[src/rtl/fig_04b_block_077_z_writeback.sv]
// Writeback unit and storage for general registers R0-R15.
// Takes Z-bus ALU results (word or byte-lane writes), assembles 16-bit
// loads from byte pairs on the 8-bit memory bus, and auto-increments R15.
//
// Load sequencer states:
//   state      | meaning
//   ST_IDLE    | no load in progress; ld_start accepted
//   ST_WAIT_LO | destination latched, waiting for the low byte
//   ST_WAIT_HI | low byte held, waiting for the high byte (completion)
module fig_04b_block_077_z_writeback (
    input  logic        clk,
    input  logic        rst_n,
    input  logic        z_we,
    input  logic [3:0]  zsel,
    input  logic [15:0] zbus,
    input  logic [1:0]  zmode,
    input  logic        pc_inc,
    input  logic        ld_start,
    input  logic [3:0]  ld_dst,
    input  logic        ld_byte_valid,
    input  logic [7:0]  ld_byte,
    output logic        ld_busy,
    output logic        r15_written,
    output logic [15:0] r00,
    output logic [15:0] r01,
    output logic [15:0] r02,
    output logic [15:0] r03,
    output logic [15:0] r04,
    output logic [15:0] r05,
    output logic [15:0] r06,
    output logic [15:0] r07,
    output logic [15:0] r08,
    output logic [15:0] r09,
    output logic [15:0] r10,
    output logic [15:0] r11,
    output logic [15:0] r12,
    output logic [15:0] r13,
    output logic [15:0] r14,
    output logic [15:0] r15
);

    typedef enum logic [1:0] {
        ST_IDLE    = 2'd0,
        ST_WAIT_LO = 2'd1,
        ST_WAIT_HI = 2'd2
    } ld_state_t;

    ld_state_t   state_q, state_d;
    logic [3:0]  dst_q, dst_d;
    logic [7:0]  lo_q, lo_d;
    logic [15:0] regs_q [16];
    logic [15:0] regs_d [16];
    logic        r15_written_q, r15_written_d;
    logic        ld_commit;

    // Byte-lane merge of Z-bus data into the current (pre-increment) value.
    function automatic logic [15:0] z_merge(input logic [15:0] cur,
                                            input logic [15:0] data,
                                            input logic [1:0]  mode);
        logic [15:0] res;
        case (mode)
            2'b01:   res = {cur[15:8], data[7:0]};
            2'b10:   res = {data[15:8], cur[7:0]};
            default: res = data;
        endcase
        return res;
    endfunction

    // Sequencer state, latched destination and low byte.
    always_ff @(posedge clk or negedge rst_n) begin
        if (!rst_n) begin
            state_q <= ST_IDLE;
            dst_q   <= 4'd0;
            lo_q    <= 8'd0;
        end else begin
            state_q <= state_d;
            dst_q   <= dst_d;
            lo_q    <= lo_d;
        end
    end

    // Sequencer next state; ld_start outside IDLE and bytes in IDLE are ignored.
    always_comb begin
        state_d = state_q;
        dst_d   = dst_q;
        lo_d    = lo_q;
        case (state_q)
            ST_IDLE: begin
                if (ld_start) begin
                    state_d = ST_WAIT_LO;
                    dst_d   = ld_dst;
                end
            end
            ST_WAIT_LO: begin
                if (ld_byte_valid) begin
                    state_d = ST_WAIT_HI;
                    lo_d    = ld_byte;
                end
            end
            ST_WAIT_HI: begin
                if (ld_byte_valid) begin
                    state_d = ST_IDLE;
                end
            end
            default: state_d = ST_IDLE;
        endcase
    end

    // Sequencer outputs decoded from the state register.
    always_comb begin
        ld_busy   = (state_q != ST_IDLE);
        ld_commit = (state_q == ST_WAIT_HI) && ld_byte_valid;
    end

    // Register next values; priority Z write > load completion > pc_inc.
    always_comb begin
        for (int i = 0; i < 16; i++) begin
            regs_d[i] = regs_q[i];
            if (i == 15 && pc_inc) begin
                regs_d[i] = regs_q[i] + 16'd1;
            end
            if (ld_commit && dst_q == 4'(i)) begin
                regs_d[i] = {ld_byte, lo_q};
            end
            if (z_we && zsel == 4'(i)) begin
                regs_d[i] = z_merge(regs_q[i], zbus, zmode);
            end
        end
        r15_written_d = (z_we && zsel == 4'd15) || (ld_commit && dst_q == 4'd15);
    end

    // Register storage and the prefetch-flush pulse.
    always_ff @(posedge clk or negedge rst_n) begin
        if (!rst_n) begin
            for (int i = 0; i < 16; i++) begin
                regs_q[i] <= 16'd0;
            end
            r15_written_q <= 1'b0;
        end else begin
            for (int i = 0; i < 16; i++) begin
                regs_q[i] <= regs_d[i];
            end
            r15_written_q <= r15_written_d;
        end
    end

    // Register contents go straight from the flops to the select blocks.
    always_comb begin
        r15_written = r15_written_q;
        r00 = regs_q[0];
        r01 = regs_q[1];
        r02 = regs_q[2];
        r03 = regs_q[3];
        r04 = regs_q[4];
        r05 = regs_q[5];
        r06 = regs_q[6];
        r07 = regs_q[7];
        r08 = regs_q[8];
        r09 = regs_q[9];
        r10 = regs_q[10];
        r11 = regs_q[11];
        r12 = regs_q[12];
        r13 = regs_q[13];
        r14 = regs_q[14];
        r15 = regs_q[15];
    end

endmodule

[config.mk]
export PLATFORM = ihp-sg13g2
export DESIGN_NAME = fig_04b_block_077_z_writeback
export DESIGN_NICKNAME = d
export VERILOG_FILES = /design/src/rtl/fig_04b_block_077_z_writeback.sv
export SDC_FILE = /design/constraint.sdc
export NUM_CORES = 1
export LEC_CHECK = 0
export ABC_AREA = 1
export BUFFER_PORTS_ARGS = -buffer_cell sg13g2_buf_2
export CAP_MARGIN = 20
export CORE_ASPECT_RATIO = 0.5
export CORE_UTILIZATION = 50
export DETAILED_ROUTE_END_ITERATION = 7
export HOLD_SLACK_MARGIN = 0.06
export MAX_ROUTING_LAYER = Metal4
export PLACE_DENSITY_LB_ADDON = 0.3
export SYNTH_ARGS = -nofsm -noshare
export SYNTH_HDL_FRONTEND = slang
export SYNTH_SLANG_ARGS = --single-unit
[constraint.sdc]
create_clock -name clk -period 2.2 [get_ports clk]
set_clock_uncertainty 0.05 [all_clocks]
set_input_delay 0.11 -clock clk [delete_from_list [all_inputs] [get_ports clk]]
set_output_delay 0.11 -clock clk [all_outputs]
set_load 0.005 [all_outputs]
==> flow_metrics.py, run 1 <==
metrics = {
    "cts": {
        "cts_buffers": 43,
        "cts_tree": "done",
        "cts_buffer_depth": 3,
        "cts_num_sinks": 271,
        "path_clk_slew_ns": 0.02,
        "clk_latency_ns": 0.27,
        "cts_setup_buffers": 0,
        "htreeDepth": 3,
        "clockRootBuffer": "buf_16",
    },
    "power": {
        "irDropWorstVdd_mv": 13.6,
        "combPwrFrac": 0.237,
        "p_seq_frac": 0.530,
        "power_frac_clock": 0.233,
        "power_switching_mw": 5.19,
        "switching_share": 0.253,
        "power_leakage_nw": 1350,
        "power_mw": 20.5,
        "internal-power_mw": 15.3,
        "power.density_nw_per_um2": 671,
    },
    "synthesis": {
        "yosysMostFrequentCell": "o21ai_1",
        "synth-seq-cells": 271,
        "synth_area_leader_cell": "dfrbpq_1",
        "ys_types": 26,
        "netlist.area_leader.share": 0.533,
        "postSynthCellCount": 1704,
        "seq_area_frac_synth": 0.533,
        "synth_compound_area_frac": 0.211,
        "ys_warn_count": 1,
        "synth_area_leaders": "dfrbpq_1, o21ai_1, a21oi_1",
        "synth_area_per_cell_um2": 14.6,
        "synth.top_cells.by_count": "o21ai_1, nand2_1, dfrbpq_1",
        "synth_ff_type": "dfrbpq_1",
        "synth-xor-area-share": 0.00349,
        "netlist_area_um2": 24900,
        "synthMuxAreaShare": 0.00146,
        "syn-num-nets": 1744,
        "synth_comb_area_leader": "compound AO/OA/AOI/OAI gates",
        "yosys.area_share.simple": 0.186,
    },
    "layout": {
        "antenna_cells_inserted": 0,
        "area_delta_synth_final_pct": 22.8,
        "drive_gt1_frac": 0.174,
        "layout.nets": 2184,
    },
    "routing": {
        "routedWlPerCell_um": 31.4,
        "vias": 13700,
        "drt_iter0_drc": 1046,
        "drc": 0,
        "drtPass1Iterations": 5,
        "vias_per_cell": 6.35,
        "ant_nets": 0,
        "drt-total-wl_um": 67400,
    },
    "worst_setup_path": {
        "crit_path_max_fanout": 8,
        "r2r_start": "state_q[0]",
        "arrival_ns": 2.04,
        "slowest_stage": "dlygate4sd3_1",
        "crit_chain": "dlygate4sd3_1 > buf_2 > nor2b_1 > inv_1 > nor3_1 > nand3_1 > o21ai_1 > buf_1 > buf_1 > nor2_1 > a21oi_1",
        "crit_type": "input pin to flip-flop",
        "cp-start-kind": "input pin",
        "cpPeakStageDelay_ns": 0.36,
        "cp-startpoint": "ld_byte_valid",
        "crit_top_cell": "buf_1",
        "endpoint_kind": "flip-flop",
        "required_ns": 2.28,
    },
    "sta": {
        "tightest_slew_ns": 0.435,
        "min_period_ns": 1.96,
        "drv_fanout": 0,
        "finalSetupViolCount": 0,
        "maxSlewHeadroom": 0.826,
        "setup_ws_ns": 0.243,
        "max_freq_ghz": 0.511,
        "rsz0062_at_grt": "false",
        "drv_slew": 0,
        "setup-tns-final_ns": 0,
        "period_share": 0.889,
        "finalHoldViolations": 0,
    },
    "global_routing": {
        "grt_pass1_vias": 12900,
        "grt_first_pass_wirelength_um": 98100,
        "antenna_found_initial": 0,
        "grt_use_total": 0.175,
        "grt_max_degree": 9,
        "overflow": 0,
    },
    "die": {
        "die_width_um": 351,
        "initial_core_util": 0.510,
        "rows": 41,
        "die_y_um": 193,
        "io_pins": 298,
        "core-area_um2": 48900,
        "die_area_um2": 67600,
        "tapCellCount": 0,
    },
    "outcome": {
        "status": "finished, final reports clean",
    },
    "job": {
        "maxCapViolations": 0,
    },
    "placement": {
        "dp_hpwl_um": 51800,
        "place.gp.congestion": 0.627,
        "dp_slack_ns": 0.394,
        "port-buffer-count": 297,
    },
    "worst_hold_path": {
        "min-delay-start": "zbus[6]",
        "hold_class": "input pin to flip-flop",
    },
}
[metal layers]
metal	up-vias	routed length, µm	global-route usage
Metal1	6738	-	-
Metal2	6371	34800	0.316
Metal3	546	28600	0.196
Metal4	0	3980	0.00799
Metal5	-	0	-
[stage by stage]
step | instances | utilization | hold WS (ns) | area, µm²
2_1_floorplan | 1704 | - | 0.141 | 24900
3_3_place_gp | 2092 | 0.578 | 0.227 | 28300
3_5_place_dp | 2092 | 0.578 | 0.231 | 28300
4_1_cts | 2149 | 0.626 | 0.0619 | 30600
5_1_grt | 2149 | 0.626 | 0.0722 | 30600
6_report | 2149 | 0.626 | 0.0927 | 30600
[repair_timing]
action,in CTS,in global routing
resized for setup,0,0
hold buffers,7,0
hold endpoints to repair,8,0
setup endpoints to repair,0,0
[power groups by stage]
stage | combinational, mW | sequential (mW) | clock, mW
floorplan | 2.08 | 10.7 | 0
global placement | 4.74 | 10.9 | 0
detailed placement | 4.84 | 10.9 | 0
CTS | 4.90 | 10.9 | 4.78
global route | 5.44 | 11.1 | 4.95
finish | 4.87 | 10.9 | 4.78
[critical path, delay by kind of cell]
| family | cells | cell delay (ns) |
|---|---|---|
| compound gates | 2 | 0.23 |
| simple gates | 4 | 0.79 |
| buf+inv | 5 | 0.90 |
[area by class of cell]
class	instances	area [µm²]
fill	2577	18300
sequential	271	13300
multi-input combinational	1202	10000
timing repair buffer	561	4700
clock buffer	49	2220
inverter	65	377
clock inverter	1	5.44
[cells by family (layout without fill, tap and decap cells)]
kind of cell              count (synthesis)  in the layout
xor gates and xnor gates                  6              6
and+or+nand+nor                         616            616
muxes                                     2              2
DFF                                     271            271
buffers and inverters                   231            676
AOI/OAI and AO/OA                       578            578
[final timing paths]
kind / slack (ns) / end / cells after the start
worst max-delay path: 0.24 / r10[6] / 11
worst min-delay path: 0.09 / r15[6] / 5
worst max register to register: 0.28 / r10[6] / 11
worst min register to register: 0.24 / lo_q[6] / 2
max in group asynchronous: 1.26 / r07[3] / 5
min in group asynchronous: 0.21 / r10[15] / 2
[cells in the final DEF (no fill, tap or decap), drive strengths merged]
cell           n
dlygate4sd3    7
nor2         253
a21oi        266
inv           66
nor3          12
nand4          2
dfrbpq       271
nand2b         1
xnor2          6
nand3b         2
buf          603
a22oi          5
mux2           2
nand3         28
nor2b          5
nand2        313
o21ai        307
No activity file was read; power rests on OpenSTA's default activity.
==> run 2: changes to the inputs <==
Clock period 2.2 ns to 2.25 ns, I/O delays scaled along.
==> run 2 against run 1 <==
  * Via count shrank 0.36%
  * Register-to-register slack improved by 0.08 ns
  * Flip-flop and latch count is the same
  * Highest routed layer unchanged
  * Global-route usage hardly changed
  * Critical endpoint is now r15[14]
  * Core utilization shrank 0.12 points
  * Critical path depth up 3
  * Clock power decreased by 1%
  * Setup slack improved by 0.062 ns
==> flow_metrics.py, run 2 (same netlist as run 1, synthesis figures left out) <==
metrics = {
    "worst_setup_path": {
        "crit_type": "input pin to flip-flop",
        "arrival_ns": 2.04,
        "crit_chain": "dlygate4sd3_1 > buf_2 > nor2b_1 > inv_1 > nor3_2 > nand2_1 > inv_2 > nor2_1 > inv_1 > nor2_2 > a21oi_2 > inv_2 > a21oi_1 > a21oi_2",
        "cpPeakStageDelay_ns": 0.37,
        "required_ns": 2.35,
        "cp-start-kind": "input pin",
        "slowest_stage": "dlygate4sd3_1",
        "endpoint_kind": "flip-flop",
        "crit_path_max_fanout": 8,
    },
    "cts": {
        "ctsResizeCount": 0,
        "path_clk_slew_ns": 0.03,
        "clockRootBuffer": "buf_16",
        "cts_num_sinks": 271,
        "clk_latency_ns": 0.27,
        "htreeDepth": 3,
        "cts_buffers": 43,
        "cts_tree": "done",
        "cts_buffer_depth": 3,
    },
    "placement": {
        "port-buffer-count": 297,
        "dp_slack_ns": 0.435,
        "dp.cells": 2080,
        "place.gp.congestion": 0.623,
        "dp_hpwl_um": 51400,
    },
    "sta": {
        "period_share": 0.864,
        "finalHoldViolations": 0,
        "tightest_slew_ns": 0.433,
        "min_period_ns": 1.94,
        "drv_slew": 0,
        "finalSetupViolCount": 0,
        "rsz0062_at_grt": "false",
        "setup-tns-final_ns": 0,
        "setup_ws_ns": 0.306,
        "drv_fanout": 0,
        "maxSlewHeadroom": 0.827,
        "max_freq_ghz": 0.514,
    },
    "global_routing": {
        "grt_max_degree": 9,
        "antenna_found_initial": 0,
        "grt_first_pass_wirelength_um": 97900,
        "overflow": 0,
        "grt_pass1_vias": 12800,
        "grt_use_total": 0.175,
    },
    "routing": {
        "drtPass1Iterations": 5,
        "vias": 13600,
        "ant_nets": 0,
        "drt_iter0_drc": 816,
        "vias_per_cell": 6.36,
        "drt-total-wl_um": 67500,
        "routedWlPerCell_um": 31.6,
        "drc": 0,
    },
    "die": {
        "rows": 41,
        "die_width_um": 351,
        "die_y_um": 193,
        "initial_core_util": 0.510,
        "die_area_um2": 67600,
        "io_pins": 298,
        "core-area_um2": 48900,
        "tapCellCount": 0,
    },
    "worst_hold_path": {
        "hold_class": "input pin to flip-flop",
    },
    "layout": {
        "final_common_cell": "o21ai_1",
        "layout_common_cells": "o21ai_1, nand2_1, buf_2",
        "drive_gt1_frac": 0.174,
        "antenna_cells_inserted": 0,
        "post-route-util": 0.625,
        "fill_cells": 2536,
        "layout.nets": 2174,
        "stdcell_count": 2139,
        "area_delta_synth_final_pct": 22.6,
    },
    "power": {
        "power_leakage_nw": 1360,
        "power_mw": 20.1,
        "power.density_nw_per_um2": 658,
        "irDropWorstVdd_mv": 27.7,
    },
    "outcome": {
        "status": "finished, final reports clean",
    },
    "job": {
        "maxCapViolations": 0,
    },
}
-- run 2: changes by cell type in the layout (fill, tap and decap cells not counted) --
cell,previous run,this run
buf_1,249,238
buf_2,304,303
dlygate4sd3_1,7,9
-- run 2: path summary, 6_finish.rpt --
path,startpoint,endpoint,slack [ns],depth (start not counted)
worst max-delay path,ld_byte_valid,r15[14],0.31,14
worst min-delay path,ld_start,state_q[0],0.11,3
worst max register to register,state_q[0],r15[14],0.36,14
worst min register to register,lo_q[6],lo_q[6],0.25,2
max in group asynchronous,rst_n,r00[8],0.94,6
min in group asynchronous,rst_n,r12[10],0.44,2
-- run 2: repair_timing --
action | 4_1_cts | 5_1_grt
hold buffers | 9 | 0
endpoints found under the hold margin | 13 | 0
setup buffers | 0 | 0
-- run 2: stage by stage --
step | hold WS, ns | cell area, µm²
floorplan | 0.144 | 24900
global placement | 0.227 | 28200
detailed placement | 0.231 | 28200
CTS | 0.0686 | 30500
global route | 0.0894 | 30500
finish | 0.106 | 30500
-- run 2: area by class of cell --
class / instances / area (µm²) / area share
timing repair buffer: 551 / 4650 / 0.152
inverter: 65 / 377 / 0.0124
clock inverter: 1 / 5.44 / 0.000178
clock buffer: 49 / 2220 / 0.0728
sequential: 271 / 13300 / 0.435
multi-input combinational: 1202 / 10000 / 0.328
-- run 2: report_power, final --
part	internal, mW	switching, mW	total [mW]
clock network	3.17	1.55	4.72
logic	2.17	2.56	4.73
registers	9.65	1.00	10.7
-- run 2: critical path: cells and delay by family --
kind	cells	cell delay, ns
AO/OA/AOI/OAI	3	0.40
buffers and inverters	6	0.85
AND/OR/NAND/NOR	5	0.66
-- run 2: layer usage --
layer / share of wire / vias to the layer above / track usage / wire length, µm
Metal5: 0 / - / - / 0
Metal4: 0.056 / 0 / 0.00345 / 3760
Metal3: 0.43 / 534 / 0.196 / 28800
Metal2: 0.52 / 6356 / 0.318 / 34900
Metal1: - / 6716 / - / -
